The PDK used here is IHP SG13G2 with a modified .lib file: the timing, capacitance and power values were changed, while the .lef, .gds and wire RC files are unchanged. All results below are for the modified .lib, and differ from what the original PDK gives.

### config.mk
export PLATFORM = ihp-sg13g2
export DESIGN_NAME = frame_scheduler
export DESIGN_NICKNAME = d
export VERILOG_FILES = /design/src/rtl/frame_scheduler_pkg.sv /design/src/rtl/frame_scheduler_rect_calc.sv /design/src/rtl/frame_scheduler.sv
export SDC_FILE = /design/constraint.sdc
export NUM_CORES = 1
export LEC_CHECK = 0
export BUFFER_PORTS_ARGS = -buffer_cell sg13g2_buf_2
export CORE_MARGIN = 17
export CORE_UTILIZATION = 40
export DETAILED_ROUTE_END_ITERATION = 6
export GPL_ROUTABILITY_DRIVEN = 0
export HOLD_SLACK_MARGIN = 0.15
export LIB_FILES = /design/modified/sg13g2_stdcell_typ_1p20V_25C.lib
export SLEW_MARGIN = 10
export SYNTH_ARGS = -nofsm -noshare
export SYNTH_HDL_FRONTEND = slang
export SYNTH_HIERARCHICAL = 1
export SYNTH_SLANG_ARGS = --single-unit
### constraint.sdc
create_clock -name clk -period 3.2 [get_ports clk]
set_clock_uncertainty 0.15 [all_clocks]
set_input_delay 0.16 -clock clk [delete_from_list [all_inputs] [get_ports clk]]
set_output_delay 0.16 -clock clk [all_outputs]
set_load 0.02 [all_outputs]
### src/rtl/frame_scheduler_pkg.sv
// frame_scheduler_pkg
// Shared definitions for the frame scheduler: FSM state encodings, plotted
// object selector, screen/sprite dimensions and the colour palette.
package frame_scheduler_pkg;

  localparam int BIRD_W_DEF = 4;
  localparam int BIRD_H_DEF = 4;
  localparam int WALL_W_DEF = 8;
  localparam int GAP_H_DEF  = 40;
  localparam int SCR_W_DEF  = 160;
  localparam int SCR_H_DEF  = 120;

  localparam logic [2:0] BG_COL_DEF   = 3'b000;
  localparam logic [2:0] BIRD_COL_DEF = 3'b110;
  localparam logic [2:0] WALL_COL_DEF = 3'b010;

  typedef enum logic [3:0] {
    ST_WAIT   = 4'd0,
    ST_IDLE   = 4'd1,
    ST_E_BIRD = 4'd2,
    ST_E_WTOP = 4'd3,
    ST_E_WBOT = 4'd4,
    ST_UPD    = 4'd5,
    ST_LATCH  = 4'd6,
    ST_D_WTOP = 4'd7,
    ST_D_WBOT = 4'd8,
    ST_D_BIRD = 4'd9,
    ST_OVER   = 4'd10
  } state_t;

  typedef enum logic [1:0] {
    OBJ_BIRD = 2'd0,
    OBJ_WTOP = 2'd1,
    OBJ_WBOT = 2'd2
  } obj_t;

  // States that issue a rectangle to the plotter
  function automatic logic is_plot_state(input state_t s);
    logic r;
    case (s)
      ST_E_BIRD, ST_E_WTOP, ST_E_WBOT,
      ST_D_WTOP, ST_D_WBOT, ST_D_BIRD: r = 1'b1;
      default:                         r = 1'b0;
    endcase
    return r;
  endfunction

  // States that belong to a frame in progress (a tick here is an overrun)
  function automatic logic is_frame_state(input state_t s);
    return (s >= ST_E_BIRD) && (s <= ST_D_BIRD);
  endfunction

endpackage

### src/rtl/frame_scheduler_rect_calc.sv
// frame_scheduler_rect_calc
// Combinational rectangle geometry for one plotted object.
// Ports:
//   obj            which object (bird, wall top, wall bottom)
//   erase          1 = background colour, 0 = object colour
//   bird_x/bird_y  bird top-left
//   wall_x/gap_y   wall left edge and top of the gap
//   x/y/w/h/col    rectangle to plot
//   zero           rectangle has zero width or height (nothing to plot)
module frame_scheduler_rect_calc
  import frame_scheduler_pkg::*;
#(
  parameter int         BIRD_W   = BIRD_W_DEF,
  parameter int         BIRD_H   = BIRD_H_DEF,
  parameter int         WALL_W   = WALL_W_DEF,
  parameter int         GAP_H    = GAP_H_DEF,
  parameter int         SCR_W    = SCR_W_DEF,
  parameter int         SCR_H    = SCR_H_DEF,
  parameter logic [2:0] BG_COL   = BG_COL_DEF,
  parameter logic [2:0] BIRD_COL = BIRD_COL_DEF,
  parameter logic [2:0] WALL_COL = WALL_COL_DEF
) (
  input  obj_t       obj,
  input  logic       erase,
  input  logic [7:0] bird_x,
  input  logic [6:0] bird_y,
  input  logic [7:0] wall_x,
  input  logic [6:0] gap_y,
  output logic [7:0] x,
  output logic [6:0] y,
  output logic [7:0] w,
  output logic [6:0] h,
  output logic [2:0] col,
  output logic       zero
);

  logic [8:0] room_s;   // pixels left between wall_x and the right edge
  logic [8:0] ww_s;     // clipped wall width
  logic [7:0] bot_y_s;  // first row below the gap
  logic [7:0] bot_h_s;  // bottom wall height, 0 if the gap reaches the floor
  logic [8:0] w_full_s;
  logic [7:0] h_full_s;

  // Wall clipping at the right edge and bottom-wall extent
  always_comb begin
    if ({1'b0, wall_x} >= 9'(SCR_W)) begin
      room_s = 9'd0;
    end else begin
      room_s = 9'(SCR_W) - {1'b0, wall_x};
    end
    if (room_s < 9'(WALL_W)) begin
      ww_s = room_s;
    end else begin
      ww_s = 9'(WALL_W);
    end
    bot_y_s = {1'b0, gap_y} + 8'(GAP_H);
    if (bot_y_s >= 8'(SCR_H)) begin
      bot_h_s = 8'd0;
    end else begin
      bot_h_s = 8'(SCR_H) - bot_y_s;
    end
  end

  // Object select: position, size and colour of the chosen rectangle
  always_comb begin
    x        = 8'd0;
    y        = 7'd0;
    w_full_s = 9'd0;
    h_full_s = 8'd0;
    col      = BG_COL;
    case (obj)
      OBJ_BIRD: begin
        x        = bird_x;
        y        = bird_y;
        w_full_s = 9'(BIRD_W);
        h_full_s = 8'(BIRD_H);
        col      = erase ? BG_COL : BIRD_COL;
      end
      OBJ_WTOP: begin
        x        = wall_x;
        y        = 7'd0;
        w_full_s = ww_s;
        h_full_s = {1'b0, gap_y};
        col      = erase ? BG_COL : WALL_COL;
      end
      OBJ_WBOT: begin
        x        = wall_x;
        y        = bot_y_s[6:0];
        w_full_s = ww_s;
        h_full_s = bot_h_s;
        col      = erase ? BG_COL : WALL_COL;
      end
      default: begin
        x        = 8'd0;
        y        = 7'd0;
        w_full_s = 9'd0;
        h_full_s = 8'd0;
        col      = BG_COL;
      end
    endcase
    w    = w_full_s[7:0];
    h    = h_full_s[6:0];
    zero = (w_full_s == 9'd0) || (h_full_s == 8'd0);
  end

endmodule

### src/rtl/frame_scheduler.sv
// frame_scheduler
// Per-frame sequencer for the shared rectangle plotter: erase bird and wall,
// pulse the game logic, latch new positions, redraw wall and bird, and
// freeze in OVER after a collision.
// Ports:
//   clk, resetn            clock, asynchronous active-low reset
//   frame_tick, go         frame pulse, game start level
//   collision              collision level, sampled once per frame
//   bird_x/y, wall_x/gap_y positions from the controllers
//   update                 one-cycle advance pulse to the controllers
//   plot_start, plot_*     rectangle request to the plotter (held until done)
//   plot_done              plotter completion pulse
//   game_over, overrun     OVER flag, sticky dropped-tick flag
//   state                  current state encoding
module frame_scheduler
  import frame_scheduler_pkg::*;
#(
  parameter int         BIRD_W   = BIRD_W_DEF,
  parameter int         BIRD_H   = BIRD_H_DEF,
  parameter int         WALL_W   = WALL_W_DEF,
  parameter int         GAP_H    = GAP_H_DEF,
  parameter int         SCR_W    = SCR_W_DEF,
  parameter int         SCR_H    = SCR_H_DEF,
  parameter logic [2:0] BG_COL   = BG_COL_DEF,
  parameter logic [2:0] BIRD_COL = BIRD_COL_DEF,
  parameter logic [2:0] WALL_COL = WALL_COL_DEF
) (
  input  logic       clk,
  input  logic       resetn,
  input  logic       frame_tick,
  input  logic       go,
  input  logic       collision,
  input  logic [7:0] bird_x,
  input  logic [6:0] bird_y,
  input  logic [7:0] wall_x,
  input  logic [6:0] gap_y,
  output logic       update,
  output logic       plot_start,
  output logic [7:0] plot_x,
  output logic [6:0] plot_y,
  output logic [7:0] plot_w,
  output logic [6:0] plot_h,
  output logic [2:0] plot_col,
  input  logic       plot_done,
  output logic       game_over,
  output logic       overrun,
  output logic [3:0] state
);

  state_t     state_r, next_s;
  logic [7:0] bx_r, wx_r;
  logic [6:0] by_r, gy_r;
  logic       prev_valid_r, col_flag_r, skip_r;

  logic       adv_s, enter_plot_s, use_in_s, erase_s;
  obj_t       obj_s;
  logic [7:0] bx_s, wx_s, rx_s, rw_s;
  logic [6:0] by_s, gy_s, ry_s, rh_s;
  logic [2:0] rcol_s;
  logic       zero_s;

  assign state = state_r;

  // A plot state finishes on plot_done, or after one cycle if it had nothing to plot
  assign adv_s = skip_r || plot_done;

  // Next-state logic
  always_comb begin
    next_s = state_r;
    case (state_r)
      ST_WAIT:   if (go) next_s = ST_IDLE; else next_s = ST_WAIT;
      ST_IDLE: begin
        if (frame_tick) begin
          next_s = prev_valid_r ? ST_E_BIRD : ST_UPD;
        end else begin
          next_s = ST_IDLE;
        end
      end
      ST_E_BIRD: if (adv_s) next_s = ST_E_WTOP; else next_s = ST_E_BIRD;
      ST_E_WTOP: if (adv_s) next_s = ST_E_WBOT; else next_s = ST_E_WTOP;
      ST_E_WBOT: if (adv_s) next_s = ST_UPD;    else next_s = ST_E_WBOT;
      ST_UPD:    next_s = ST_LATCH;
      ST_LATCH:  next_s = ST_D_WTOP;
      ST_D_WTOP: if (adv_s) next_s = ST_D_WBOT; else next_s = ST_D_WTOP;
      ST_D_WBOT: if (adv_s) next_s = ST_D_BIRD; else next_s = ST_D_WBOT;
      ST_D_BIRD: begin
        if (adv_s) begin
          next_s = col_flag_r ? ST_OVER : ST_IDLE;
        end else begin
          next_s = ST_D_BIRD;
        end
      end
      ST_OVER:   next_s = ST_OVER;
      default:   next_s = ST_WAIT;
    endcase
  end

  // Rectangle selection for the state being entered, so the request is
  // registered on the same edge as the state change
  always_comb begin
    obj_s   = OBJ_BIRD;
    erase_s = 1'b0;
    case (next_s)
      ST_E_BIRD: begin obj_s = OBJ_BIRD; erase_s = 1'b1; end
      ST_E_WTOP: begin obj_s = OBJ_WTOP; erase_s = 1'b1; end
      ST_E_WBOT: begin obj_s = OBJ_WBOT; erase_s = 1'b1; end
      ST_D_WTOP: begin obj_s = OBJ_WTOP; erase_s = 1'b0; end
      ST_D_WBOT: begin obj_s = OBJ_WBOT; erase_s = 1'b0; end
      ST_D_BIRD: begin obj_s = OBJ_BIRD; erase_s = 1'b0; end
      default:   begin obj_s = OBJ_BIRD; erase_s = 1'b0; end
    endcase
  end

  // Leaving LATCH, the new positions are still on the inputs and only land in
  // the registers on this edge, so the first draw takes them directly
  assign use_in_s     = (state_r == ST_LATCH) && !erase_s;
  assign bx_s         = use_in_s ? bird_x : bx_r;
  assign by_s         = use_in_s ? bird_y : by_r;
  assign wx_s         = use_in_s ? wall_x : wx_r;
  assign gy_s         = use_in_s ? gap_y  : gy_r;
  assign enter_plot_s = (next_s != state_r) && is_plot_state(next_s);

  frame_scheduler_rect_calc #(
    .BIRD_W(BIRD_W), .BIRD_H(BIRD_H), .WALL_W(WALL_W), .GAP_H(GAP_H),
    .SCR_W(SCR_W), .SCR_H(SCR_H),
    .BG_COL(BG_COL), .BIRD_COL(BIRD_COL), .WALL_COL(WALL_COL)
  ) u_rect (
    .obj(obj_s), .erase(erase_s),
    .bird_x(bx_s), .bird_y(by_s), .wall_x(wx_s), .gap_y(gy_s),
    .x(rx_s), .y(ry_s), .w(rw_s), .h(rh_s), .col(rcol_s), .zero(zero_s)
  );

  // State register
  always_ff @(posedge clk or negedge resetn) begin
    if (!resetn) state_r <= ST_WAIT;
    else         state_r <= next_s;
  end

  // Position latch. The erase pass runs before LATCH, so these registers still
  // hold what was drawn last frame when erasing; no separate copy is needed.
  always_ff @(posedge clk or negedge resetn) begin
    if (!resetn) begin
      bx_r         <= 8'd0;
      by_r         <= 7'd0;
      wx_r         <= 8'd0;
      gy_r         <= 7'd0;
      prev_valid_r <= 1'b0;
      col_flag_r   <= 1'b0;
    end else if (state_r == ST_LATCH) begin
      bx_r         <= bird_x;
      by_r         <= bird_y;
      wx_r         <= wall_x;
      gy_r         <= gap_y;
      prev_valid_r <= 1'b1;
      col_flag_r   <= collision;
    end
  end

  // Registered outputs: pulses, plot request, status flags
  always_ff @(posedge clk or negedge resetn) begin
    if (!resetn) begin
      update     <= 1'b0;
      plot_start <= 1'b0;
      plot_x     <= 8'd0;
      plot_y     <= 7'd0;
      plot_w     <= 8'd0;
      plot_h     <= 7'd0;
      plot_col   <= 3'd0;
      game_over  <= 1'b0;
      overrun    <= 1'b0;
      skip_r     <= 1'b0;
    end else begin
      update     <= (next_s == ST_UPD);
      game_over  <= (next_s == ST_OVER);
      plot_start <= enter_plot_s && !zero_s;
      if (enter_plot_s) skip_r <= zero_s;
      if (enter_plot_s && !zero_s) begin
        plot_x   <= rx_s;
        plot_y   <= ry_s;
        plot_w   <= rw_s;
        plot_h   <= rh_s;
        plot_col <= rcol_s;
      end
      // Ticks during a frame are dropped but remembered
      if (frame_tick && is_frame_state(state_r)) overrun <= 1'b1;
    end
  end

endmodule
### ihp-sg13g2_excerpts/config.mk
# From ihp-sg13g2/config.mk (excerpt)
# The design's config.mk overrides what is set with ?=.
export DONT_USE_CELLS += \
sg13g2_lgcp_1 \
sg13g2_sighold \
sg13g2_slgcp_1 \
sg13g2_dfrbp_2
export CORE_MARGIN ?= 17.5
export PLACE_DENSITY ?= 0.65
export MIN_ROUTING_LAYER    ?= Metal2
export MAX_ROUTING_LAYER    ?= Metal5
### ihp-sg13g2_excerpts/tech.lef
# From ihp-sg13g2/lef/sg13g2_tech.lef (excerpt)
LAYER Metal1
  TYPE ROUTING ;
  DIRECTION HORIZONTAL ;
  PITCH 0.42 ;
  WIDTH 0.16 ;
END Metal1
LAYER Metal2
  TYPE ROUTING ;
  DIRECTION VERTICAL ;
  PITCH 0.48 ;
  WIDTH 0.20 ;
END Metal2
LAYER Metal3
  TYPE ROUTING ;
  DIRECTION HORIZONTAL ;
  PITCH 0.42 ;
  WIDTH 0.20 ;
END Metal3
LAYER Metal4
  TYPE ROUTING ;
  DIRECTION VERTICAL ;
  PITCH 0.48 ;
  WIDTH 0.20 ;
END Metal4
LAYER Metal5
  TYPE ROUTING ;
  DIRECTION HORIZONTAL ;
  PITCH 0.42 ;
  WIDTH 0.20 ;
END Metal5
# From ihp-sg13g2/lef/sg13g2_stdcell.lef (excerpt)
SITE CoreSite
  CLASS CORE ;
  SIZE 0.48 BY 3.78 ;
END CoreSite
### ihp-sg13g2_excerpts/setRC.tcl
# From ihp-sg13g2/setRC.tcl (excerpt)
# Resistance in kohm and capacitance in pF, per um of wire. Final timing uses extracted values instead.
set_layer_rc -layer Metal2 -resistance 2.53519E-03 -capacitance 1.69121E-04
set_layer_rc -layer Metal3 -resistance 1.54329E-03 -capacitance 1.82832E-04
set_layer_rc -layer Metal4 -resistance 6.31424E-04 -capacitance 1.66454E-04
set_layer_rc -layer Metal5 -resistance 6.84051E-04 -capacitance 8.57431E-05
set_wire_rc -signal -resistance 2.07259E-03 -capacitance 1.73072E-04
set_wire_rc -clock -resistance 2.48603E-03 -capacitance 1.44812E-04
### ihp-sg13g2_excerpts/modified/cells.lib
/* modified .lib (not the original values) */
/* Excerpt of the modified library that the flow read. It holds, for a selection of cell families,
   the type with the most instances after synthesis of run 1. It also covers part of the worst setup
   path after synthesis of run 1. Delay tables are given for some arcs of that path, cut to the rows
   and columns near its slews and loads. Where several tables fit an arc's edges, the slowest sets
   its delay; tables that set no delay on this path are left out. Further tables are examples, with
   their first few index points only. Everything else is left out. */
/* /design/modified/sg13g2_stdcell_typ_1p20V_25C.lib (modified) */
library (sg13g2_stdcell_typ_1p20V_25C) {
  delay_model : table_lookup;
  capacitive_load_unit (1,pf);
  leakage_power_unit : "1pW";
  time_unit : "1ns";
  voltage_unit : "1V";
  nom_voltage : 1.2;
  power_lut_template (POWER_7x7ds1) {
    variable_1 : input_transition_time;
    variable_2 : total_output_net_capacitance;
  }
  lu_table_template (TIMING_DELAY_7x7ds1) {
    variable_1 : input_net_transition;
    variable_2 : total_output_net_capacitance;
  }
  power_lut_template (passive_POWER_7x1ds1) {
    variable_1 : input_transition_time;
  }
  cell (sg13g2_a21oi_1) {
    area : 9.072;
    cell_leakage_power : 157.978;
    pin (Y) {
      direction : "output";
      function : "!((A1*A2)+B1)";
      max_capacitance : 0.3;
      timing () {
        related_pin : "A1";
        timing_sense : negative_unate;
        timing_type : combinational;
        cell_rise (TIMING_DELAY_7x7ds1) {
          index_1 ("0.0186, 0.0966");
          index_2 ("0.001, 0.0234");
          values ( \
            "0.0516012, 0.196573", \
            "0.0799126, 0.232278" \
          );
        }
      }
    }
    pin (A1) {
      direction : "input";
      capacitance : 0.00322489;
      rise_capacitance : 0.00319493;
      fall_capacitance : 0.00325485;
    }
    pin (A2) {
      direction : "input";
      capacitance : 0.00326295;
      rise_capacitance : 0.00331253;
      fall_capacitance : 0.00321338;
    }
    pin (B1) {
      direction : "input";
      capacitance : 0.00307977;
      rise_capacitance : 0.00315522;
      fall_capacitance : 0.00300434;
    }
  }
  cell (sg13g2_and2_1) {
    area : 9.072;
    cell_leakage_power : 152.747;
    pin (X) {
      direction : "output";
      function : "(A*B)";
      max_capacitance : 0.3;
      timing () {
        related_pin : "A";
        timing_sense : positive_unate;
        timing_type : combinational;
        cell_rise (TIMING_DELAY_7x7ds1) {
          index_1 ("0.0186, 0.0966");
          index_2 ("0.001, 0.0234, 0.039");
          values ( \
            "0.0556899, 0.113469, 0.150179", \
            "0.0827292, 0.141326, 0.177972" \
          );
        }
      }
    }
    pin (A) {
      direction : "input";
      capacitance : 0.0022883;
      rise_capacitance : 0.00228993;
      fall_capacitance : 0.00228667;
    }
    pin (B) {
      direction : "input";
      capacitance : 0.00228251;
      rise_capacitance : 0.00233055;
      fall_capacitance : 0.00223447;
    }
  }
  cell (sg13g2_buf_1) {
    area : 7.2576;
    cell_leakage_power : 103.698;
    pin (X) {
      direction : "output";
      function : "A";
      max_capacitance : 0.3;
      timing () {
        related_pin : "A";
        timing_sense : positive_unate;
        timing_type : combinational;
        cell_rise (TIMING_DELAY_7x7ds1) {
          index_1 ("0.0966, 0.174, 0.3294");
          index_2 ("0.0234, 0.039, 0.0648");
          values ( \
            "0.176089, 0.227592, 0.312334", \
            "0.201519, 0.252925, 0.337809", \
            "0.239191, 0.290499, 0.375" \
          );
        }
      }
    }
    pin (A) {
      direction : "input";
      capacitance : 0.00205968;
      rise_capacitance : 0.00208638;
      fall_capacitance : 0.00203299;
    }
  }
  cell (sg13g2_dfrbpq_1) {
    area : 48.9888;
    cell_leakage_power : 735.143;
    pin (Q) {
      direction : "output";
      function : "IQ";
      max_capacitance : 0.3;
      timing () {
        related_pin : "CLK";
        timing_sense : non_unate;
        timing_type : rising_edge;
        cell_fall (TIMING_DELAY_7x7ds1) {
          index_1 ("0.0186, 0.0966");
          index_2 ("0.001, 0.0234, 0.039");
          values ( \
            "0.129599, 0.175659, 0.204734", \
            "0.161191, 0.207357, 0.236547" \
          );
        }
      }
    }
    pin (CLK) {
      direction : "input";
      capacitance : 0.00229883;
      rise_capacitance : 0.00246456;
      fall_capacitance : 0.00210549;
      internal_power () {
        rise_power (passive_POWER_7x1ds1) {
          index_1 ("0.0186, 0.0966");
          values ( \
            "0.0156865, 0.0151379" \
          );
        }
      }
    }
    pin (D) {
      direction : "input";
      capacitance : 0.00117828;
      rise_capacitance : 0.00116991;
      fall_capacitance : 0.00118667;
    }
    pin (RESET_B) {
      direction : "input";
      capacitance : 0.00422193;
      rise_capacitance : 0.00423017;
      fall_capacitance : 0.00421506;
    }
    ff (IQ,IQN) {
      clear : "RESET_B'";
      clocked_on : "CLK";
      next_state : "D";
    }
  }
  cell (sg13g2_inv_1) {
    area : 5.4432;
    cell_leakage_power : 77.4939;
    pin (Y) {
      direction : "output";
      function : "!(A)";
      max_capacitance : 0.3;
      timing () {
        related_pin : "A";
        timing_sense : negative_unate;
        timing_type : combinational;
        cell_rise (TIMING_DELAY_7x7ds1) {
          index_1 ("0.0186, 0.0966, 0.174");
          index_2 ("0.001, 0.0234, 0.039");
          values ( \
            "0.0275567, 0.113762, 0.171704", \
            "0.0533768, 0.170688, 0.230938", \
            "0.0662755, 0.21578, 0.283058" \
          );
        }
      }
    }
    pin (A) {
      direction : "input";
      capacitance : 0.00286745;
      rise_capacitance : 0.0029192;
      fall_capacitance : 0.00281571;
    }
  }
  cell (sg13g2_mux2_1) {
    area : 18.144;
    cell_leakage_power : 367.045;
    pin (X) {
      direction : "output";
      function : "(!S*A0)+(S*A1)";
      max_capacitance : 0.3;
      timing () {
        related_pin : "S";
        timing_sense : negative_unate;
        timing_type : combinational;
        when : "(A0 * !A1)";
        cell_fall (TIMING_DELAY_7x7ds1) {
          index_1 ("0.174, 0.3294, 0.6408");
          index_2 ("0.001, 0.0234");
          values ( \
            "0.148815, 0.199548", \
            "0.172312, 0.223118", \
            "0.206681, 0.257505" \
          );
        }
      }
      internal_power () {
        related_pin : "S";
        rise_power (POWER_7x7ds1) {
          index_1 ("0.0186, 0.0966");
          index_2 ("0.001, 0.0234");
          values ( \
            "0.0147044, 0.0153209", \
            "0.0145564, 0.0151417" \
          );
        }
      }
    }
    pin (A0) {
      direction : "input";
      capacitance : 0.00294738;
      rise_capacitance : 0.00299239;
      fall_capacitance : 0.00290236;
    }
    pin (A1) {
      direction : "input";
      capacitance : 0.00305769;
      rise_capacitance : 0.00310251;
      fall_capacitance : 0.00301286;
    }
    pin (S) {
      direction : "input";
      capacitance : 0.00535333;
      rise_capacitance : 0.00540239;
      fall_capacitance : 0.00530427;
    }
  }
  cell (sg13g2_nand2_1) {
    area : 7.2576;
    cell_leakage_power : 79.6207;
    pin (Y) {
      direction : "output";
      function : "!(A*B)";
      max_capacitance : 0.3;
    }
    pin (A) {
      direction : "input";
      capacitance : 0.00291479;
      rise_capacitance : 0.00295692;
      fall_capacitance : 0.00287266;
    }
    pin (B) {
      direction : "input";
      capacitance : 0.0030079;
      rise_capacitance : 0.00312699;
      fall_capacitance : 0.0028888;
    }
  }
  cell (sg13g2_nand4_1) {
    area : 10.8864;
    pin (Y) {
      direction : "output";
      function : "!(A*B*C*D)";
      max_capacitance : 0.3;
      timing () {
        related_pin : "A";
        timing_sense : negative_unate;
        timing_type : combinational;
        cell_fall (TIMING_DELAY_7x7ds1) {
          index_1 ("0.0186, 0.0966, 0.174");
          index_2 ("0.001, 0.0234, 0.039");
          values ( \
            "0.0434281, 0.17952, 0.272623", \
            "0.0632957, 0.204821, 0.298273", \
            "0.0772943, 0.230086, 0.324127" \
          );
        }
      }
    }
    pin (A) {
      direction : "input";
      capacitance : 0.00289974;
      rise_capacitance : 0.00293149;
      fall_capacitance : 0.00286798;
    }
    pin (B) {
      direction : "input";
      capacitance : 0.00304044;
      rise_capacitance : 0.00313805;
      fall_capacitance : 0.00294283;
    }
    pin (C) {
      direction : "input";
      capacitance : 0.00305936;
      rise_capacitance : 0.0031698;
      fall_capacitance : 0.00294892;
    }
    pin (D) {
      direction : "input";
      capacitance : 0.00302933;
      rise_capacitance : 0.00315248;
      fall_capacitance : 0.00290619;
    }
  }
  cell (sg13g2_nor2_1) {
    area : 7.2576;
    cell_leakage_power : 91.2159;
    pin (Y) {
      direction : "output";
      function : "!(A+B)";
      max_capacitance : 0.3;
    }
    pin (A) {
      direction : "input";
      capacitance : 0.00231092;
      rise_capacitance : 0.00228926;
      fall_capacitance : 0.00233258;
    }
    pin (B) {
      direction : "input";
      capacitance : 0.00221849;
      rise_capacitance : 0.00227451;
      fall_capacitance : 0.00216246;
    }
  }
  cell (sg13g2_nor3_1) {
    area : 9.072;
    pin (Y) {
      direction : "output";
      function : "!(A+B+C)";
      max_capacitance : 0.3;
      timing () {
        related_pin : "C";
        timing_sense : negative_unate;
        timing_type : combinational;
        cell_rise (TIMING_DELAY_7x7ds1) {
          index_1 ("0.0186, 0.0966");
          index_2 ("0.001, 0.0234");
          values ( \
            "0.0544203, 0.253344", \
            "0.0791287, 0.282467" \
          );
        }
      }
    }
    pin (A) {
      direction : "input";
      capacitance : 0.00228834;
      rise_capacitance : 0.0022573;
      fall_capacitance : 0.00231938;
    }
    pin (B) {
      direction : "input";
      capacitance : 0.00229692;
      rise_capacitance : 0.00228961;
      fall_capacitance : 0.00230423;
    }
    pin (C) {
      direction : "input";
      capacitance : 0.00220306;
      rise_capacitance : 0.0022619;
      fall_capacitance : 0.00214422;
    }
  }
  cell (sg13g2_o21ai_1) {
    area : 9.072;
    cell_leakage_power : 181.095;
    pin (Y) {
      direction : "output";
      function : "!((A1+A2)*B1)";
      max_capacitance : 0.3;
      timing () {
        related_pin : "A1";
        timing_sense : negative_unate;
        timing_type : combinational;
        cell_rise (TIMING_DELAY_7x7ds1) {
          index_1 ("0.0186, 0.0966");
          index_2 ("0.001, 0.0234");
          values ( \
            "0.0681783, 0.2281", \
            "0.0972553, 0.261153" \
          );
        }
      }
      internal_power () {
        related_pin : "B1";
        rise_power (POWER_7x7ds1) {
          index_1 ("0.0186, 0.0966");
          index_2 ("0.001, 0.0234");
          values ( \
            "0.0027273, 0.00355435", \
            "0.00248032, 0.00317425" \
          );
        }
      }
    }
    pin (A1) {
      direction : "input";
      capacitance : 0.00306811;
      rise_capacitance : 0.0031524;
      fall_capacitance : 0.00298382;
    }
    pin (A2) {
      direction : "input";
      capacitance : 0.00303995;
      rise_capacitance : 0.00321006;
      fall_capacitance : 0.00286983;
    }
    pin (B1) {
      direction : "input";
      capacitance : 0.00292076;
      rise_capacitance : 0.00300265;
      fall_capacitance : 0.00283887;
    }
  }
  cell (sg13g2_or2_1) {
    area : 9.072;
    cell_leakage_power : 141.321;
    pin (X) {
      direction : "output";
      function : "(A+B)";
      max_capacitance : 0.3;
      timing () {
        related_pin : "A";
        timing_sense : positive_unate;
        timing_type : combinational;
        cell_rise (TIMING_DELAY_7x7ds1) {
          index_1 ("0.0186, 0.0966");
          index_2 ("0.001, 0.0234, 0.039");
          values ( \
            "0.042275, 0.0917557, 0.124331", \
            "0.0701478, 0.120021, 0.152636" \
          );
        }
      }
    }
    pin (A) {
      direction : "input";
      capacitance : 0.00232062;
      rise_capacitance : 0.00231174;
      fall_capacitance : 0.0023295;
    }
    pin (B) {
      direction : "input";
      capacitance : 0.00215929;
      rise_capacitance : 0.00220802;
      fall_capacitance : 0.00211055;
    }
  }
  cell (sg13g2_tielo) {
    area : 7.2576;
    cell_leakage_power : 106.44;
    pin (L_LO) {
      direction : "output";
      function : "0";
    }
  }
  cell (sg13g2_xnor2_1) {
    area : 14.5152;
    cell_leakage_power : 235.668;
    pin (Y) {
      direction : "output";
      function : "!(A^B)";
      max_capacitance : 0.3;
      timing () {
        related_pin : "A";
        timing_sense : non_unate;
        timing_type : combinational;
        cell_rise (TIMING_DELAY_7x7ds1) {
          index_1 ("0.0186, 0.0966, 0.174");
          index_2 ("0.001, 0.0234");
          values ( \
            "0.0549401, 0.188279", \
            "0.0827572, 0.220769", \
            "0.100038, 0.248831" \
          );
        }
      }
    }
    pin (A) {
      direction : "input";
      capacitance : 0.004385;
      rise_capacitance : 0.00441088;
      fall_capacitance : 0.00435911;
    }
    pin (B) {
      direction : "input";
      capacitance : 0.00396888;
      rise_capacitance : 0.0039855;
      fall_capacitance : 0.00395227;
    }
  }
}
The following results are with the modified .lib, not the original.
The excerpt's cells in the synthesized netlist of run 1:

Cells by type
* dfrbpq_1: count 74, area of all instances 3625.2 µm²
* mux2_1: count 62, area of all instances 1124.9 µm²
* o21ai_1: count 35, area of all instances 317.5 µm²
* a21oi_1: count 19, area of all instances 172.4 µm²
* nand2_1: count 18, area of all instances 130.6 µm²
* and2_1: count 14, area of all instances 127.0 µm²
* nor2_1: count 13, area of all instances 94.3 µm²
* nor3_1: count 12, area of all instances 108.9 µm²
* buf_1: count 11, area of all instances 79.8 µm²
* inv_1: count 11, area of all instances 59.9 µm²
* xnor2_1: count 3, area of all instances 43.5 µm²
* nand4_1: count 3, area of all instances 32.7 µm²
* or2_1: count 3, area of all instances 27.2 µm²
* tielo: count 1, area of all instances 7.3 µm²
* other types (21): count 65, area of all instances 925.3 µm²
* all cells: count 344, area of all instances 6876.5 µm²

Cell delays on the worst setup path before layout of run 1:

OpenSTA, ideal clock, no wires.

* kind: register to register
* clock arrival at the launching flip-flop: 0.0000 ns

Arcs
* dfrbpq_1: timing arc CLK->Q, transitions rise->fall, slew at the input 0.0000 ns, fanout 7, load 0.0334 pF, arc delay 0.1867 ns
* buf_1: timing arc A->X, transitions fall->fall, slew at the input 0.0910 ns, fanout 10, load 0.0255 pF, arc delay 0.1703 ns
* nor3_1: timing arc B->Y, transitions fall->rise, slew at the input 0.1020 ns, fanout 5, load 0.0171 pF, arc delay 0.2408 ns
* buf_1: timing arc A->X, transitions rise->rise, slew at the input 0.2472 ns, fanout 10, load 0.0508 pF, arc delay 0.3095 ns
* mux2_1: timing arc S->X, transitions rise->fall, slew at the input 0.2539 ns, fanout 7, load 0.0198 pF, arc delay 0.2036 ns
* o21ai_1: timing arc A1->Y, transitions fall->rise, slew at the input 0.0633 ns, fanout 3, load 0.0121 pF, arc delay 0.1652 ns
* inv_1: timing arc A->Y, transitions rise->fall, slew at the input 0.1602 ns, fanout 1, load 0.0021 pF, arc delay 0.0716 ns
* nor3_1: timing arc C->Y, transitions fall->rise, slew at the input 0.0504 ns, fanout 1, load 0.0032 pF, arc delay 0.0838 ns
* o21ai_1: timing arc A1->Y, transitions rise->fall, slew at the input 0.0837 ns, fanout 2, load 0.0057 pF, arc delay 0.0920 ns
* inv_1: timing arc A->Y, transitions fall->rise, slew at the input 0.0603 ns, fanout 1, load 0.0029 pF, arc delay 0.0502 ns
* nand4_1: timing arc A->Y, transitions rise->fall, slew at the input 0.0387 ns, fanout 1, load 0.0077 pF, arc delay 0.0894 ns
* buf_8: timing arc A->X, transitions fall->fall, slew at the input 0.0963 ns, fanout 7, load 0.0670 pF, arc delay 0.1460 ns
* buf_16: timing arc A->X, transitions fall->fall, slew at the input 0.0500 ns, fanout 10, load 0.0530 pF, arc delay 0.1031 ns
* mux2_1: timing arc S->X, transitions fall->rise, slew at the input 0.0317 ns, fanout 1, load 0.0012 pF, arc delay 0.0937 ns

* arrival: 2.0059 ns
* required time: 2.9524 ns
* path slack: 0.9466 ns

The following results are with the modified .lib, not the original.
==> summary.txt, run 1 <==
Status: finished with violations
Failing checks: fanout limit
Crit path capture type: flop
Distinct cells, synth: 35
Synth Area per Inst: 20.0 um^2
Main synth FF type: dfrbpq_1
CTS HTree Levels: 4
Clock latency on the worst-skew pair: 0.39 ns
Setup bufs post-CTS: 0
Crit-path cells: dlygate4sd3_1 -> buf_2 -> o21ai_1 -> o21ai_1 -> a221oi_1 -> nor2_1 -> nor3_1 -> nor2b_2 -> o21ai_1 -> nor3_1 -> o21ai_1 -> inv_1 -> nand4_1 -> buf_1 -> mux2_2
Tmin final: 2.82 ns
Cts repair resizes: 0
Required time worst endpoint: 3.34 ns
Footprint of the multi-input gates: 2810 um^2
Post-DP HPWL: 9.96 mm
Slew @ Worst Pin: 0.314 ns
Maxcap violations: 0
IO buf count: 76
Yosys Warn Count: 4
F_max: 0.355 GHz
R2R Setup Slk: 0.43 ns
Area of the die: 27300 um^2
Crit path depth: 15
IO Pins: 77
Reg area: 3630 um^2
Clock Path Buffers: 2
Startpoint class of the critical path: primary input
Worst r2r src: state[0]$_DFF_PN0_
Post-Place Cell Area: 7500 um^2
RSZ-0062 raised after global routing: no
Drt wl/cell: 24.8 um
DR vias: 3212
Core box area: 16800 um^2
Fillers: 877
Final Non-Filler Cells: 552
Pin count of the biggest net entering global routing: 17
Register area share after synthesis: 52.7%
Delay-heaviest family, CP: buffers and inverters
Register bit total from synthesis: 74
Most frequent cells in the layout: dlygate4sd3_1, buf_2, dfrbpq_1
Initial Util: 41.0%
NumNets Final: 584
Clk pin slew, worst setup/hold paths: 0.04 ns
First-pass GRT wire length: 21.9 mm
Critical path arrival: 2.95 ns
# Taps: 0
Max-slew violations: 0
Critical path type: primary input to flop
CTS Sinks: 74
Synthesized area: 6880 um^2
Antenna violations before repair: 0
CTS Hold Buffers Added: 91
Diodes inserted: 0
Final WL: 13.7 mm
Worst path most repeated cell: o21ai_1
CTS tree: built
Design Area, Final: 9430 um^2
Share of cells above drive strength 1: 20.5%
Slew HR: 87.5%
Setup-failing EPs final: 0
Drt drc: 0
Synth-to-layout area growth: 37.2%
FF-to-FF End: plot_col[1]$_DFFE_PN0P_
Die span in y: 165 um
Setup crit end: plot_col[1]$_DFFE_PN0P_
Rows: 34
Commonest non-fill, non-tap cell in the layout: dlygate4sd3_1
Crit-path max FO: 8
Grt total ovfl: 0
Hold WC Path Type: flop to flop
Slowest CP cell: dlygate4sd3_1
GRT Total Usage: 7.09%
Via/cell ratio: 5.82
Synth Instances: 344
Root Driver: buf_4
Cells after DPL: 438
Worst stage delay on the critical path: 0.42 ns
TritonRoute pass-1 iters: 4
Worst path bufs/invs: 4
Vias in the first global route: 3443
Final Hold Vio Count: 0
Num CTS Buffers: 17
Crit. Startpoint: plot_done
DRT iter0 DRCs: 221
Die span in x: 165 um
Max-fanout violation count: 1
R2R cell count: 13
Final ANT Viol Nets: 0
Setup TNS: 0 ns
Period utilization: 88.1%
==> worst min path at each step <==
| stage | startpoint | end | cells past startpoint |
|---|---|---|---|
| 2_1_floorplan | resetn | bx_r[0]$_DFFE_PN0P_ | 0 |
| 3_3_place_gp | overrun$_DFFE_PN0P_ | overrun$_DFFE_PN0P_ | 1 |
| 3_5_place_dp | overrun$_DFFE_PN0P_ | overrun$_DFFE_PN0P_ | 1 |
| 4_1_cts | gy_r[6]$_DFFE_PN0P_ | gy_r[6]$_DFFE_PN0P_ | 1 |
| 5_1_grt | wx_r[2]$_DFFE_PN0P_ | wx_r[2]$_DFFE_PN0P_ | 1 |
| 6_report | wx_r[7]$_DFFE_PN0P_ | wx_r[7]$_DFFE_PN0P_ | 1 |
==> per-layer routing <==
metal,GRT usage (%),vias up,wire length [um]
Metal3,11.8,72,6400
Metal1,-,1661,-
Metal2,17.1,1477,7000
Metal4,0.0508,2,266
Metal5,0,-,11
==> Yosys cell counts, drive strengths merged, types with 5 or more instances <==
| cell | instances | share of area [%] |
|---|---|---|
| a21oi | 19 | 2.5 |
| nor3 | 12 | 1.6 |
| a21o | 5 | 0.92 |
| mux2 | 68 | 18 |
| o21ai | 35 | 4.6 |
| nand2 | 19 | 2.1 |
| and2 | 14 | 1.8 |
| dfrbpq | 74 | 53 |
| buf | 24 | 5.4 |
| nor2 | 13 | 1.4 |
| nor2b | 8 | 1.2 |
| nand2b | 11 | 1.5 |
| inv | 12 | 0.98 |
==> metrics by stage <==
stage	setup slack (ns)	utilization (%)	hold WS [ns]
after detailed placement	0.415	44.7	0.0688
after global routing	0.0660	56.2	0.167
final	0.382	56.2	0.150
after CTS	0.379	56.2	0.151
after floorplan	0.947	-	0.0887
after global placement	0.480	44.7	0.0687
==> cell families after synthesis <==
group           Yosys count  synth area share [%]
mux                      68                  18.1
xor+xnor                  4                 0.844
other cells               1                 0.106
simple gates             98                  13.0
flops                    74                  52.7
buf+inv                  36                  6.36
compound gates           63                  8.84
==> registers in the layout, summed over array words and instances, names as in the netlist, 3 cells and up <==
| register | flops |
|---|---|
| plot_y | 7 |
| plot_x | 8 |
| plot_w | 8 |
| by_r | 7 |
| wx_r | 8 |
| bx_r | 8 |
| gy_r | 7 |
| state | 4 |
| plot_h | 7 |
| plot_col | 3 |
==> final cells by class <==
cell class                 count  share of cell area (%)
clock buffer                  23                    4.73
timing repair buffer         205                    26.0
tie                            5                   0.385
sequential                    74                    38.4
multi-input combinational    233                    29.7
inverter                      12                   0.712
Power of run 1 is not shown: default switching activity piles up to over one toggle a cycle in this logic, so the estimate is an artifact.
==> run 2: changes to the inputs <==
--- a/config.mk
+++ b/config.mk
@@ -7,11 +7,12 @@
 export LEC_CHECK = 0
 export BUFFER_PORTS_ARGS = -buffer_cell sg13g2_buf_2
 export CORE_MARGIN = 17
-export CORE_UTILIZATION = 40
+export CORE_UTILIZATION = 60
 export DETAILED_ROUTE_END_ITERATION = 6
 export GPL_ROUTABILITY_DRIVEN = 0
 export HOLD_SLACK_MARGIN = 0.15
 export LIB_FILES = /design/modified/sg13g2_stdcell_typ_1p20V_25C.lib
+export PLACE_DENSITY = 0.87
 export SLEW_MARGIN = 10
 export SYNTH_ARGS = -nofsm -noshare
 export SYNTH_HDL_FRONTEND = slang
The following results are with the modified .lib, not the original.
==> run 2 against run 1 <==
  * The run still ends with fanout limit unresolved
  * Worst setup slack lost 0.14 ns
  * Sequential share of layout area grew 0.28 points
  * First-iteration DRC count grew 79%
  * Die area shrank 27%
  * Critical endpoint is now plot_x[2]$_DFFE_PN0P_
  * Largest cell class unchanged
==> summary.txt, run 2 (synthesis gave the netlist of run 1 again) <==
Status: finished with violations
Failing checks: fanout limit
Setup bufs post-CTS: 0 (unchanged)
R2R Setup Slk: 0.24 ns (-0.19 ns)
Slew HR: 87.2% (-0.24 points)
Setup crit end: plot_x[2]$_DFFE_PN0P_
RSZ-0062 raised after global routing: no
First-pass GRT wire length: 25.6 mm (+17%)
Startpoint class of the critical path: flop
Footprint of the multi-input gates: 2810 um^2 (unchanged)
Setup TNS: 0 ns (unchanged)
Antenna violations before repair: 0 (unchanged)
Grt total ovfl: 0 (unchanged)
Hold WC Path Type: flop to flop
Max-fanout violation count: 1 (unchanged)
Final WL: 16.4 mm (+20%)
Area of the die: 19900 um^2 (-27%)
Metal4 WL post-DR: 1.08 mm (+310%)
Fillers: 332 (-62%)
R2R cell count: 15 (+2)
DRT iter0 DRCs: 396 (+79%)
Root Driver: buf_4
# Taps: 0 (unchanged)
DR vias: 3493 (+8.7%)
Reg area: 3630 um^2 (unchanged)
Num CTS Buffers: 17 (unchanged)
Vias in the first global route: 3585 (+4.1%)
Diodes inserted: 0 (unchanged)
Die span in y: 141 um (-15%)
Maxcap violations: 0 (unchanged)
Worst path most repeated cell: buf_1
Crit-path max FO: 8 (unchanged)
Crit path capture type: flop
Final Util: 86.1% (+30 points)
IO buf count: 76 (unchanged)
Synth-to-layout area growth: 36.2%
Routed length on Metal2: 8.90 mm (+27%)
Metal3 routed WL: 6.39 mm (-0.14%)
Share of cells above drive strength 1: 21.0% (+0.55 points)
CTS tree: built
Slowest CP cell: buf_1
Initial Util: 63.2% (+22 points)
Tmin final: 2.96 ns (+0.144 ns)
Post-DP HPWL: 10.2 mm (+2.0%)
Crit-path cells: buf_1 -> inv_1 -> nor3_1 -> buf_1 -> buf_1 -> mux2_1 -> o21ai_1 -> inv_1 -> nor3_1 -> o21ai_1 -> inv_1 -> nand4_1 -> buf_1 -> buf_4 -> mux2_1
Clock Path Buffers: 2 (unchanged)
IO Pins: 77 (unchanged)
Clock latency on the worst-skew pair: 0.38 ns (about the same)
Delay-heaviest family, CP: buffers and inverters
Clk pin slew, worst setup/hold paths: 0.04 ns (about the same)
Hold WS: 0.144 ns (-0.00653 ns)
GRT Total Usage: 11.7% (+4.6 points)
Final Hold Vio Count: 0 (unchanged)
Via/cell ratio: 6.39 (+9.7%)
Critical path arrival: 3.09 ns (+0.14 ns)
Max-slew violations: 0 (unchanged)
Drt drc: 0 (unchanged)
Commonest non-fill, non-tap cell in the layout: dlygate4sd3_1
CTS HTree Levels: 4 (unchanged)
Worst r2r src: state[2]$_DFF_PN0_
Period utilization: 92.5% (+4.5 points)
Die span in x: 141 um (-15%)
CTS Sinks: 74 (unchanged)
Crit path depth: 15 (unchanged)
FF-to-FF End: plot_x[2]$_DFFE_PN0P_
Slew @ Worst Pin: 0.320 ns (+0.00606 ns)
F_max: 0.338 GHz (-4.8%)
Rows: 27 (-21%)
Worst stage delay on the critical path: 0.32 ns (-0.10 ns)
Design Area, Final: 9370 um^2 (-0.71%)
Pin count of the biggest net entering global routing: 17 (unchanged)
Post-Place Cell Area: 7520 um^2 (+0.19%)
Most frequent cells in the layout: dlygate4sd3_1, buf_2, dfrbpq_1
Drt wl/cell: 30.0 um (+21%)
Crit. Startpoint: state[2]$_DFF_PN0_
Core box area: 10900 um^2 (-35%)
Setup-failing EPs final: 0 (unchanged)
Critical path type: flop to flop
NumNets Final: 579 (-0.86%)
TritonRoute pass-1 iters: 4 (unchanged)
Final ANT Viol Nets: 0 (unchanged)
Required time worst endpoint: 3.33 ns (about the same)
Worst path bufs/invs: 8 (+4)
-- run 2: cell types whose count changed in the layout (fill, tap and decap cells not counted), sizes merged --
cell / previous run / this run
dlygate4sd3: 91 / 86
-- run 2: through the flow --
| stage | setup WS [ns] | instances |
|---|---|---|
| floorplan | 0.947 | 348 |
| global placement | 0.513 | 438 |
| detailed placement | 0.477 | 438 |
| CTS | 0.443 | 547 |
| global route | 0.0366 | 547 |
| finish | 0.239 | 547 |
-- run 2: repair_timing --
item / in CTS / in global routing
setup endpoints to repair: 0 / 0
gates resized for setup: 0 / 0
endpoints found under the hold margin: 99 / 0
hold buffers: 86 / 0
-- run 2: worst reg2reg max path, stage by stage, from the launching register on --
cell      delay (ns)
dfrbpq_1        0.18
buf_1           0.18
inv_1           0.13
nor3_1          0.25
buf_1           0.32
buf_1           0.21
mux2_1          0.19
o21ai_1         0.12
inv_1           0.09
nor3_1          0.10
o21ai_1         0.11
inv_1           0.08
nand4_1         0.26
buf_1           0.23
buf_4           0.16
mux2_1          0.12
-- run 2: metal layers --
layer	up-vias	global-route usage [%]	share of wire [%]
Metal3	177	16.1	39
Metal2	1663	32.1	54
Metal4	2	0.677	6.6
Metal1	1651	-	-
Metal5	-	0	0.15
-- run 2: final cells by class --
cell class	instances	area share, %
tie cells	5	0.387
multi-input cells	233	30.0
inverters	12	0.717
flip-flops and latches	74	38.7
clock buffers	23	4.76
repair buffers	200	25.5
-- run 2: how the worst min path moves through the flow --
stage | start | slack, ns | cells after the start | to
floorplan | resetn | 0.09 | 0 | bx_r[0]$_DFFE_PN0P_
global placement | overrun$_DFFE_PN0P_ | 0.07 | 1 | overrun$_DFFE_PN0P_
detailed placement | overrun$_DFFE_PN0P_ | 0.07 | 1 | overrun$_DFFE_PN0P_
CTS | wx_r[4]$_DFFE_PN0P_ | 0.15 | 1 | wx_r[4]$_DFFE_PN0P_
global route | wx_r[4]$_DFFE_PN0P_ | 0.15 | 1 | wx_r[4]$_DFFE_PN0P_
finish | wx_r[4]$_DFFE_PN0P_ | 0.14 | 1 | wx_r[4]$_DFFE_PN0P_
Power of run 2 is left out for the same reason.
==> run 3: changes to the inputs <==
--- a/config.mk
+++ b/config.mk
@@ -7,12 +7,11 @@
 export LEC_CHECK = 0
 export BUFFER_PORTS_ARGS = -buffer_cell sg13g2_buf_2
 export CORE_MARGIN = 17
-export CORE_UTILIZATION = 60
+export CORE_UTILIZATION = 30
 export DETAILED_ROUTE_END_ITERATION = 6
 export GPL_ROUTABILITY_DRIVEN = 0
 export HOLD_SLACK_MARGIN = 0.15
 export LIB_FILES = /design/modified/sg13g2_stdcell_typ_1p20V_25C.lib
-export PLACE_DENSITY = 0.87
 export SLEW_MARGIN = 10
 export SYNTH_ARGS = -nofsm -noshare
 export SYNTH_HDL_FRONTEND = slang
The following results are with the modified .lib, not the original.
==> run 3 against run 2 <==
  * The flow still finishes with violations (fanout limit)
  * Sequential cell count stayed put
  * Cell count is 0.37% higher
  * Worst hold slack better by 0.0091 ns
  * Sequential share of layout area decreased by 1.5 points
  * Design area increased by 4.1%
  * Routed wire length decreased by 6.9%
  * Fmax increased by 7.3%
  * First-iteration DRC count down 62%
  * Utilization down 42 points
  * Clock-buffer cell count is the same
  * Via count fell by 7.6%
  * Global-route usage shrank 5.5 points
==> summary.txt, run 3 (synthesis gave the netlist of run 1 again) <==
Status: finished with violations
Failing checks: fanout limit
Die span in y: 185 um (+31%)
Hold WC Path Type: flop to flop
Maxcap violations: 0 (unchanged)
Critical path type: flop to flop
Slowest CP cell: buf_1
DR vias: 3226 (-7.6%)
R2R cell count: 14 (-1)
Num CTS Buffers: 17 (unchanged)
Setup-failing EPs final: 0 (unchanged)
Clk pin slew, worst setup/hold paths: 0.03 ns (about the same)
Critical path arrival: 2.86 ns (-0.23 ns)
Setup TNS: 0 ns (unchanged)
Crit path depth: 14 (-1)
NumNets Final: 581 (+0.35%)
Drt wl/cell: 27.8 um (-7.3%)
Die span in x: 185 um (+31%)
Post-DP HPWL: 10.9 mm (+7.3%)
IO Pins: 77 (unchanged)
Crit-path max FO: 8 (unchanged)
Tmin final: 2.76 ns (-0.201 ns)
Final ANT Viol Nets: 0 (unchanged)
Slew HR: 87.2% (about the same)
Synth-to-layout area growth: 41.8%
Final Non-Filler Cells: 549 (+0.37%)
Worst path most repeated cell: buf_1
Crit path capture type: flop
Required time worst endpoint: 3.30 ns (-0.03 ns)
Core box area: 22200 um^2 (+100%)
Worst stage delay on the critical path: 0.28 ns (-0.04 ns)
DRT iter0 DRCs: 152 (-62%)
CTS Sinks: 74 (unchanged)
CTS tree: built
FF-to-FF End: plot_x[3]$_DFFE_PN0P_
Crit-path cells: buf_1 -> nand2b_1 -> nor3_1 -> buf_1 -> buf_1 -> mux2_1 -> nor4_2 -> nand4_1 -> o21ai_1 -> inv_1 -> nand4_1 -> buf_4 -> buf_1 -> mux2_1
Max-slew violations: 0 (unchanged)
Drt drc: 0 (unchanged)
Worst r2r src: state[1]$_DFF_PN0_
First-pass GRT wire length: 23.8 mm (-7.2%)
Startpoint class of the critical path: flop
Rows: 39 (+44%)
Most frequent cells in the layout: dlygate4sd3_1, buf_2, dfrbpq_1
GRT Total Usage: 6.20% (-5.5 points)
Period utilization: 86.3% (-6.3 points)
Slew @ Worst Pin: 0.322 ns (+0.00113 ns)
RSZ-0062 raised after global routing: no
# Taps: 0 (unchanged)
Area of the die: 34400 um^2 (+73%)
Pin count of the biggest net entering global routing: 17 (unchanged)
Vias in the first global route: 3505 (-2.2%)
Clock latency on the worst-skew pair: 0.35 ns (-0.03 ns)
TritonRoute pass-1 iters: 4 (unchanged)
Initial Util: 30.9% (-32 points)
Share of cells above drive strength 1: 21.1% (+0.11 points)
Cells after DPL: 435 (-0.68%)
Delay-heaviest family, CP: buffers and inverters
Final Util: 43.9% (-42 points)
F_max: 0.362 GHz (+7.3%)
Commonest non-fill, non-tap cell in the layout: dlygate4sd3_1
Clock Path Buffers: 2 (unchanged)
Grt total ovfl: 0 (unchanged)
Crit. Startpoint: state[1]$_DFF_PN0_
Max-fanout violation count: 1 (unchanged)
R2R Setup Slk: 0.44 ns (+0.20 ns)
Final Hold Vio Count: 0 (unchanged)
Final WL: 15.3 mm (-6.9%)
Antenna violations before repair: 0 (unchanged)
Via/cell ratio: 5.88 (-8.0%)
Setup crit end: plot_x[3]$_DFFE_PN0P_
Worst path bufs/invs: 6 (-2)
Root Driver: buf_8
IO buf count: 76 (unchanged)
Diodes inserted: 0 (unchanged)
CTS HTree Levels: 4 (unchanged)
==> run 3: cell count changes in the layout (fill, tap and decap cells not counted), sizes merged <==
cell | before | now
dlygate4sd3 | 86 | 88
==> run 3: how the worst min path moves through the flow <==
stage,startpoint,to,slack (ns),cells past startpoint
2_1_floorplan,resetn,bx_r[0]$_DFFE_PN0P_,0.09,0
3_3_place_gp,overrun$_DFFE_PN0P_,overrun$_DFFE_PN0P_,0.07,1
3_5_place_dp,overrun$_DFFE_PN0P_,overrun$_DFFE_PN0P_,0.07,1
4_1_cts,wx_r[5]$_DFFE_PN0P_,wx_r[5]$_DFFE_PN0P_,0.15,1
5_1_grt,wx_r[5]$_DFFE_PN0P_,wx_r[5]$_DFFE_PN0P_,0.16,1
6_report,wx_r[5]$_DFFE_PN0P_,wx_r[5]$_DFFE_PN0P_,0.15,1
==> run 3: stage by stage <==
stage          hold WS [ns]  instance area (um^2)  setup slack, ns
6_report              0.153                  9750            0.440
4_1_cts               0.150                  9730            0.271
3_3_place_gp         0.0715                  7480            0.360
5_1_grt               0.162                  9750            0.143
2_1_floorplan        0.0887                  6910            0.947
3_5_place_dp         0.0721                  7480            0.313
==> run 3: area by class of cell <==
cell class | count | area (um^2)
fillers | 1304 | 12500
flip-flops and latches | 74 | 3630
multi-input cells | 233 | 2810
repair buffers | 202 | 2410
clock buffers | 23 | 804
inverters | 12 | 67.1
tie cells | 5 | 36.3
==> run 3: per-layer routing <==
| layer | global-route usage, % | part of all wire (%) | vias up | wire length, um |
|---|---|---|---|---|
| Metal1 | - | - | 1654 | - |
| Metal2 | 15.3 | 52 | 1517 | 7980 |
| Metal3 | 10.0 | 45 | 53 | 6940 |
| Metal4 | 0 | 2.1 | 2 | 323 |
| Metal5 | 0 | 0.079 | - | 12 |
==> run 3: worst register-to-register path, stage delays in order (launching register included) <==
cell      delay (ns)
dfrbpq_1        0.22
buf_1           0.20
nand2b_1        0.09
nor3_1          0.23
buf_1           0.28
buf_1           0.23
mux2_1          0.23
nor4_2          0.21
nand4_1         0.12
o21ai_1         0.09
inv_1           0.08
nand4_1         0.04
buf_4           0.12
buf_1           0.22
mux2_1          0.16
==> run 3: repair_timing <==
item                                    in CTS  in global routing
hold buffers                                88                  0
setup buffers                                0                  3
endpoints found under the hold margin       76                  0
endpoints found under the setup margin       0                 31
gates resized for setup                      0                  0
Power of run 3 is left out for the same reason.
